## config.mk

```make
export PLATFORM = ihp-sg13g2
export DESIGN_NAME = rcc_lse_seq_flat
export DESIGN_NICKNAME = d
export VERILOG_FILES = /design/src/rtl/rcc_lse_seq_if.sv /design/src/rtl/rcc_lse_seq.sv /design/src/flat_wrapper.sv
export SDC_FILE = /design/constraint.sdc
export NUM_CORES = 1
export LEC_CHECK = 0
export ABC_AREA = 0
export ABC_CLOCK_PERIOD_IN_PS = 3100
export BUFFER_PORTS_ARGS = -buffer_cell sg13g2_buf_1
export CORE_UTILIZATION = 30
export DETAILED_ROUTE_END_ITERATION = 8
export PLACE_DENSITY = 0.47
export SYNTH_ARGS = -nofsm -noshare
export SYNTH_HDL_FRONTEND = slang
export SYNTH_SLANG_ARGS = --single-unit
```

## constraint.sdc

```tcl
create_clock -name clk -period 3.1 [get_ports clk]
set_input_delay 0.93 -clock clk [delete_from_list [all_inputs] [get_ports clk]]
set_output_delay 0.93 -clock clk [all_outputs]
set_load 0.01 [all_outputs]
```

## src/rtl/rcc_lse_seq_if.sv

```systemverilog
// Handshake/configuration/status bundle between an RCC controller and the LSE sequencer.
// master drives requests, configuration and analog status; slave (the sequencer) drives controls.
interface rcc_lse_seq_if #(
  parameter int TO_W = 16
);
  logic            start;
  logic            stop;
  logic            cfg_byp;
  logic [1:0]      cfg_drv;
  logic            cfg_css_en;
  logic [1:0]      cfg_rtcsel;
  logic [TO_W-1:0] cfg_timeout;
  logic            lserdy;
  logic            lsecss_fail;

  logic            lseon;
  logic            lsebyp;
  logic            lsecsson;
  logic [1:0]      lsedrv;
  logic            rtcsel_wr;
  logic [1:0]      rtcsel;
  logic            busy;
  logic            running;
  logic            err_to;
  logic            err_css;
  logic [2:0]      state;

  modport master (
    output start, stop, cfg_byp, cfg_drv, cfg_css_en, cfg_rtcsel, cfg_timeout,
           lserdy, lsecss_fail,
    input  lseon, lsebyp, lsecsson, lsedrv, rtcsel_wr, rtcsel, busy, running,
           err_to, err_css, state
  );

  modport slave (
    input  start, stop, cfg_byp, cfg_drv, cfg_css_en, cfg_rtcsel, cfg_timeout,
           lserdy, lsecss_fail,
    output lseon, lsebyp, lsecsson, lsedrv, rtcsel_wr, rtcsel, busy, running,
           err_to, err_css, state
  );
endinterface

```

## src/rtl/rcc_lse_seq.sv

```systemverilog
// LSE oscillator start/stability/CSS/RTC-select sequencer; every output comes straight from a flop.
// Optional macro RCC_LSE_SEQ_DRV_RAMP_EN: full drive strength until the crystal is stable.
module rcc_lse_seq #(
  parameter int STABLE_CNT = 8,
  parameter int TO_W       = 16
) (
  input logic         clk,
  input logic         rst,
  rcc_lse_seq_if.slave lse
);

  typedef enum logic [2:0] {
    IDLE     = 3'd0,
    START    = 3'd1,
    WAIT_RDY = 3'd2,
    STABLE   = 3'd3,
    CSS_ARM  = 3'd4,
    RUN      = 3'd5,
    FAIL     = 3'd6,
    STOPPING = 3'd7
  } state_e;

  localparam logic [7:0]      STABLE_LAST = 8'(STABLE_CNT - 1);
  localparam logic [TO_W-1:0] TO_ONE      = TO_W'(1);

  state_e          state_q, state_d;
  logic [TO_W-1:0] toCnt_q, toCnt_d;
  logic [7:0]      stableCnt_q, stableCnt_d;
  logic            byp_q, byp_d;
  logic [1:0]      drv_q, drv_d;
  logic            cssEn_q, cssEn_d;
  logic [1:0]      rtcselCfg_q, rtcselCfg_d;
  logic            rtcselDone_q, rtcselDone_d;

  logic            lseon_q, lseon_d;
  logic            lsebyp_q, lsebyp_d;
  logic            lsecsson_q, lsecsson_d;
  logic [1:0]      lsedrv_q, lsedrv_d;
  logic            rtcselWr_q, rtcselWr_d;
  logic [1:0]      rtcsel_q, rtcsel_d;
  logic            busy_q, busy_d;
  logic            running_q, running_d;
  logic            errTo_q, errTo_d;
  logic            errCss_q, errCss_d;

  logic            startAcc;
  logic            cssTrip;

  // Next state, sampled configuration and next output values (outputs follow state_d).
  always_comb begin
    state_d      = state_q;
    toCnt_d      = toCnt_q;
    stableCnt_d  = stableCnt_q;
    byp_d        = byp_q;
    drv_d        = drv_q;
    cssEn_d      = cssEn_q;
    rtcselCfg_d  = rtcselCfg_q;
    rtcselDone_d = rtcselDone_q;
    lsecsson_d   = lsecsson_q;
    rtcselWr_d   = 1'b0;
    rtcsel_d     = rtcsel_q;
    errTo_d      = errTo_q;
    errCss_d     = errCss_q;

    startAcc = lse.start && (((state_q == IDLE) && !lse.stop) || (state_q == FAIL));
    cssTrip  = lsecsson_q && lse.lsecss_fail;

    // A zero timeout never reaches 1, so it never expires.
    if (((state_q == WAIT_RDY) || (state_q == STABLE)) && (toCnt_q > TO_ONE))
      toCnt_d = toCnt_q - TO_ONE;

    if (startAcc) begin
      state_d      = START;
      byp_d        = lse.cfg_byp;
      drv_d        = lse.cfg_drv;
      cssEn_d      = lse.cfg_css_en;
      rtcselCfg_d  = lse.cfg_rtcsel;
      toCnt_d      = lse.cfg_timeout;
      stableCnt_d  = 8'd0;
      rtcselDone_d = 1'b0;
      errTo_d      = 1'b0;
      errCss_d     = 1'b0;
    end else begin
      case (state_q)
        START: begin
          state_d = lse.stop ? STOPPING : WAIT_RDY;
        end
        WAIT_RDY: begin
          if (lse.stop) begin
            state_d = STOPPING;
          end else if (lse.lserdy) begin
            state_d     = STABLE;
            stableCnt_d = 8'd0;
          end else if (toCnt_q == TO_ONE) begin
            state_d = FAIL;
            errTo_d = 1'b1;
          end
        end
        STABLE: begin
          if (lse.stop) begin
            state_d = STOPPING;
          end else if (lse.lserdy) begin
            if (stableCnt_q == STABLE_LAST) begin
              stableCnt_d = 8'd0;
              state_d     = cssEn_q ? CSS_ARM : RUN;
              lsecsson_d  = cssEn_q;
            end else begin
              stableCnt_d = stableCnt_q + 8'd1;
            end
          end else begin
            stableCnt_d = 8'd0;
            if (toCnt_q == TO_ONE) begin
              state_d = FAIL;
              errTo_d = 1'b1;
            end
          end
        end
        CSS_ARM: begin
          state_d = RUN;
        end
        RUN: begin
          if (lse.stop && !lsecsson_q)
            state_d = STOPPING;
        end
        STOPPING: begin
          if (!lse.lserdy)
            state_d = IDLE;
        end
        default: begin
          state_d = state_q;
        end
      endcase
    end

    // A clock-security failure overrides everything else in the same cycle.
    if (cssTrip) begin
      state_d    = FAIL;
      lsecsson_d = 1'b0;
      errCss_d   = 1'b1;
    end

    if ((state_d == RUN) && !rtcselDone_q && (rtcselCfg_q != 2'b00)) begin
      rtcselWr_d   = 1'b1;
      rtcsel_d     = rtcselCfg_q;
      rtcselDone_d = 1'b1;
    end

    lseon_d   = state_d inside {START, WAIT_RDY, STABLE, CSS_ARM, RUN};
    lsebyp_d  = (state_d inside {START, WAIT_RDY, STABLE, CSS_ARM, RUN, STOPPING}) ? byp_d : 1'b0;
    busy_d    = !(state_d inside {IDLE, RUN, FAIL});
    running_d = (state_d == RUN);

`ifdef RCC_LSE_SEQ_DRV_RAMP_EN
    // An external clock has no crystal to kick, so bypass skips the boost.
    if ((state_d inside {START, WAIT_RDY, STABLE}) && !byp_d)
      lsedrv_d = 2'b11;
    else
      lsedrv_d = drv_d;
`else
    lsedrv_d = drv_d;
`endif
  end

  always_ff @(posedge clk) begin
    if (rst) begin
      state_q      <= IDLE;
      toCnt_q      <= '0;
      stableCnt_q  <= 8'd0;
      byp_q        <= 1'b0;
      drv_q        <= 2'b00;
      cssEn_q      <= 1'b0;
      rtcselCfg_q  <= 2'b00;
      rtcselDone_q <= 1'b0;
      lseon_q      <= 1'b0;
      lsebyp_q     <= 1'b0;
      lsecsson_q   <= 1'b0;
      lsedrv_q     <= 2'b00;
      rtcselWr_q   <= 1'b0;
      rtcsel_q     <= 2'b00;
      busy_q       <= 1'b0;
      running_q    <= 1'b0;
      errTo_q      <= 1'b0;
      errCss_q     <= 1'b0;
    end else begin
      state_q      <= state_d;
      toCnt_q      <= toCnt_d;
      stableCnt_q  <= stableCnt_d;
      byp_q        <= byp_d;
      drv_q        <= drv_d;
      cssEn_q      <= cssEn_d;
      rtcselCfg_q  <= rtcselCfg_d;
      rtcselDone_q <= rtcselDone_d;
      lseon_q      <= lseon_d;
      lsebyp_q     <= lsebyp_d;
      lsecsson_q   <= lsecsson_d;
      lsedrv_q     <= lsedrv_d;
      rtcselWr_q   <= rtcselWr_d;
      rtcsel_q     <= rtcsel_d;
      busy_q       <= busy_d;
      running_q    <= running_d;
      errTo_q      <= errTo_d;
      errCss_q     <= errCss_d;
    end
  end

  assign lse.lseon     = lseon_q;
  assign lse.lsebyp    = lsebyp_q;
  assign lse.lsecsson  = lsecsson_q;
  assign lse.lsedrv    = lsedrv_q;
  assign lse.rtcsel_wr = rtcselWr_q;
  assign lse.rtcsel    = rtcsel_q;
  assign lse.busy      = busy_q;
  assign lse.running   = running_q;
  assign lse.err_to    = errTo_q;
  assign lse.err_css   = errCss_q;
  assign lse.state     = state_q;

endmodule

```

## src/flat_wrapper.sv

```systemverilog
// flat-port wrapper written by rule: the top's interface ports become plain ports
module rcc_lse_seq_flat 
#(
  parameter int STABLE_CNT = 8,
  parameter int TO_W       = 16
)
  (clk, rst, lse_start, lse_stop, lse_cfg_byp, lse_cfg_drv, lse_cfg_css_en, lse_cfg_rtcsel, lse_cfg_timeout, lse_lserdy, lse_lsecss_fail, lse_lseon, lse_lsebyp, lse_lsecsson, lse_lsedrv, lse_rtcsel_wr, lse_rtcsel, lse_busy, lse_running, lse_err_to, lse_err_css, lse_state);
  rcc_lse_seq_if #(.TO_W(TO_W)) lse_i ();
  input logic clk;
  input logic rst;
  input wire logic [$bits(lse_i.start)-1:0] lse_start;
  input wire logic [$bits(lse_i.stop)-1:0] lse_stop;
  input wire logic [$bits(lse_i.cfg_byp)-1:0] lse_cfg_byp;
  input wire logic [$bits(lse_i.cfg_drv)-1:0] lse_cfg_drv;
  input wire logic [$bits(lse_i.cfg_css_en)-1:0] lse_cfg_css_en;
  input wire logic [$bits(lse_i.cfg_rtcsel)-1:0] lse_cfg_rtcsel;
  input wire logic [$bits(lse_i.cfg_timeout)-1:0] lse_cfg_timeout;
  input wire logic [$bits(lse_i.lserdy)-1:0] lse_lserdy;
  input wire logic [$bits(lse_i.lsecss_fail)-1:0] lse_lsecss_fail;
  output wire logic [$bits(lse_i.lseon)-1:0] lse_lseon;
  output wire logic [$bits(lse_i.lsebyp)-1:0] lse_lsebyp;
  output wire logic [$bits(lse_i.lsecsson)-1:0] lse_lsecsson;
  output wire logic [$bits(lse_i.lsedrv)-1:0] lse_lsedrv;
  output wire logic [$bits(lse_i.rtcsel_wr)-1:0] lse_rtcsel_wr;
  output wire logic [$bits(lse_i.rtcsel)-1:0] lse_rtcsel;
  output wire logic [$bits(lse_i.busy)-1:0] lse_busy;
  output wire logic [$bits(lse_i.running)-1:0] lse_running;
  output wire logic [$bits(lse_i.err_to)-1:0] lse_err_to;
  output wire logic [$bits(lse_i.err_css)-1:0] lse_err_css;
  output wire logic [$bits(lse_i.state)-1:0] lse_state;
  assign lse_i.start = lse_start;
  assign lse_i.stop = lse_stop;
  assign lse_i.cfg_byp = lse_cfg_byp;
  assign lse_i.cfg_drv = lse_cfg_drv;
  assign lse_i.cfg_css_en = lse_cfg_css_en;
  assign lse_i.cfg_rtcsel = lse_cfg_rtcsel;
  assign lse_i.cfg_timeout = lse_cfg_timeout;
  assign lse_i.lserdy = lse_lserdy;
  assign lse_i.lsecss_fail = lse_lsecss_fail;
  assign lse_lseon = lse_i.lseon;
  assign lse_lsebyp = lse_i.lsebyp;
  assign lse_lsecsson = lse_i.lsecsson;
  assign lse_lsedrv = lse_i.lsedrv;
  assign lse_rtcsel_wr = lse_i.rtcsel_wr;
  assign lse_rtcsel = lse_i.rtcsel;
  assign lse_busy = lse_i.busy;
  assign lse_running = lse_i.running;
  assign lse_err_to = lse_i.err_to;
  assign lse_err_css = lse_i.err_css;
  assign lse_state = lse_i.state;
  rcc_lse_seq #(.STABLE_CNT(STABLE_CNT), .TO_W(TO_W)) u_core (.clk(clk), .rst(rst), .lse(lse_i));
endmodule
```

==> impl_metrics.tcl <==
set metrics [dict create \
    area_growth_pct 17.3 \
    num_rows 31 \
    cts_hold_buffers 0 \
    setup_viol 0 \
    cts_buffers 9 \
    r2r_setup_slack_ns 1.36 \
    ir_drop_mv 3.49 \
    cts_tree "built" \
    fin_area_sq_mm 0.00516 \
    critPathSlowestCell "nor2_1" \
    metal3_usage_pct 8.64 \
    critPathCapture "u_core.lse.rtcsel[0]" \
    use_metal2_pct 11.1 \
    yosys.area.top_type "dfrbpq_1" \
    crit_family "simple AND/OR/NAND/NOR gates" \
    dp_hpwl_um 6570 \
    hold_violations 0 \
    slew_headroom_pct 85.9 \
    start_util_pct 31.2 \
    dp_slack_ns 0.834 \
    route.detailed.drc 0 \
    grt-ovfl-total 0 \
    synth_cells 283 \
    clkTransAtPathRegs_ns 0.05 \
    clock_path_buffers 2 \
    layout.nets 410 \
    cellLeakagePower_nw 569 \
    total_power_mw 1.32 \
    vias 2069 \
    top_usage_layer "Metal2" \
    powerDensity_mw_per_mm2 255 \
    die_x_um 156 \
    crit_start "lse_lserdy" \
    cts_root_buffer "buf_4" \
    wl_per_cell_um 21.5 \
    metal4_usage_pct 0 \
    cp_common_cell "nor2_1" \
    cp.arrival_ns 2.13 \
    firstDrtPassIters 4 \
    taps 0 \
    path_depth 8 \
    timing.fmax_mhz 497 \
    reg2reg_depth 7 \
    synth_top_cell_area_share_pct 49.0 \
    finalSetupTns_ns 0 \
    maxCapViolCount 0 \
    cp-start-kind "input port" \
    path_max_fanout 8 \
    worstMarginPinSlew_ns 0.354 \
    ys_seq_elements 44 \
    placed_cell_area_sq_mm 0.00501 \
    cts_sinks 44 \
    cts_resized 0 \
    grt_max_degree 9 \
    min_period_ns 2.01 \
    ys_types 35 \
    drt_wl_total_um 8270 \
    worst_path_largest_cell_delay_ns 0.19 \
    outcome "finished, final reports clean" \
    antennaDiodeCount 0 \
    ys_warn_count 1 \
    grt_usage_pct 4.89 \
    cp.buffers_inverters 1 \
    worst_slack_ns 1.09 \
    first_iter_violations 107 \
    clock_latency_ns 0.23 \
    postCtsSetupBuffers 0 \
    grt_setup_unrepaired "no" \
    layout-drive-gt1-share_pct 4.43 \
    fin_skew_ns 0.00687 \
    synth_area_sq_mm 0.00440 \
    drv_slew 0 \
    path_class "input port to register" \
    crit_chain "buf_1 > nand2_1 > nor2_1 > a221oi_1 > nor4_2 > o21ai_1 > nor2_1 > mux2_1" \
    min_period_over_period_pct 65.0 \
    rr_startpoint "u_core.stableCnt_q[0]" \
    die-area_sq_mm 0.0244 \
    antenna_found_initial 0 \
    port_buffers 42 \
    via_per_inst 5.39 \
    synth_area_per_cell_sq_um 15.5 \
    io_pins 43 \
    grt_pass1_vias 2152 \
    hp-class "register to register" \
    grt_pass1_wl_um 13300 \
    ys_seq_area_share_pct 49.0 \
    endpoint_kind "register" \
    drv_fanout 0 \
    postRouteAntennaNets 0 \
    critPathRequiredTime_ns 3.22 \
    chipHeight_um 156 \
    gp_congestion 0.486 \
    synthTopCellsByArea "dfrbpq_1 (49%), a21oi_1 (7.8%), o21ai_1 (7.2%)" \
    htreeDepth 3 \
    regToRegEndpoint "u_core.lse.rtcsel[0]" \
    core_area_sq_mm 0.0141 \
]
## metal layers
layer   part of all wire (%)  routed length, um
Metal5                     0                  0
Metal4                  0.15                 12
Metal3                    49               4060
Metal2                    51               4200
## through the flow
| step | hold WS (ns) | utilization, % | instances |
|---|---|---|---|
| after floorplan | 0.273 | - | 326 |
| after global placement | 0.279 | 35.5 | 371 |
| after detailed placement | 0.280 | 35.5 | 371 |
| after CTS | 0.293 | 36.6 | 384 |
| after global routing | 0.307 | 36.6 | 384 |
| final | 0.290 | 36.6 | 384 |
## sequential cells by signal (all words and copies together) (netlist names), 2 cells and up
register	cells
u_core.stableCnt_q	8
u_core.lse.rtcsel	2
u_core.toCnt_q	16
u_core.drv_q	2
u_core.lse.state	3
u_core.rtcselCfg_q	2
## kinds of logic (layout without fill, tap and decap cells)
logic type,after synthesis,after routing,share of synthesized area [%]
AO/OA/AOI/OAI,79,79,16.9
flip-flops,44,44,49.0
AND/OR/NAND/NOR,127,127,25.9
XOR/XNOR,8,8,2.64
multiplexers,4,4,1.69
buffers and inverters,20,78,3.67
other,1,44,0.165
## worst min path at each step
stage / depth (start not counted) / to / from / slack [ns]
3_5_place_dp: 2 / u_core.lse.err_to / u_core.lse.err_to / 0.28
2_1_floorplan: 2 / u_core.rtcselDone_q / u_core.rtcselDone_q / 0.27
3_3_place_gp: 2 / u_core.lse.err_to / u_core.lse.err_to / 0.28
4_1_cts: 2 / u_core.lse.err_to / u_core.lse.err_to / 0.29
5_1_grt: 2 / u_core.lse.err_to / u_core.lse.err_to / 0.31
6_report: 2 / u_core.lse.err_to / u_core.lse.err_to / 0.29
## layout by cell type (no fill, tap or decap), types with 8 or more instances in the layout
master,n
buf_1,58
nor3_1,8
nand2_1,28
nor2_1,30
buf_4,9
dfrbpq_1,44
a21oi_1,38
o21ai_1,35
tiehi,44
inv_1,11
nor2b_1,12
and2_1,8
## Yosys cell counts
cell type	count
dfrbpq_1	44
a21oi_1	38
o21ai_1	35
nor2_1	30
nand2_1	28
nor2b_1	12
and2_1	8
buf_1	8
nor3_1	8
inv_1	7
or2_1	7
nand2b_1	6
nand3_1	6
a221oi_1	4
nor4_1	4
xnor2_1	4
xor2_1	4
buf_2	3
mux2_1	3
nand3b_1	3
nand4_1	3
and3_1	2
nor3_2	2
nor4_2	2
or2_2	2
a21o_1	1
a22oi_1	1
and4_1	1
buf_4	1
buf_8	1
mux2_2	1
nand2b_2	1
or3_1	1
or4_1	1
tiehi	1
## layout make-up
type                            instances  area (sq um)
Fill cell                             944          8960
Clock buffer                            9           131
Sequential cell                        44          2160
Tie cell                               44           319
Timing Repair Buffer                   58           421
Clock inverter                          4          21.8
Multi-Input combinational cell        218          2080
Inverter                                7          38.1
## power by group
part / total, mW / switching [mW] / internal [mW]
registers: 0.865 / 0.0260 / 0.839
clock network: 0.240 / 0.129 / 0.111
logic: 0.214 / 0.128 / 0.0863
## worst reg2reg max path, stage by stage, from the launching register on
cell and delay [ns]:
dfrbpq_1 0.23, nand2_1 0.12, nor4_2 0.33, mux2_2 0.25, a221oi_1 0.21, o21ai_1 0.17
nor2_1 0.14, mux2_1 0.18
(Power assumes the default switching activity.)
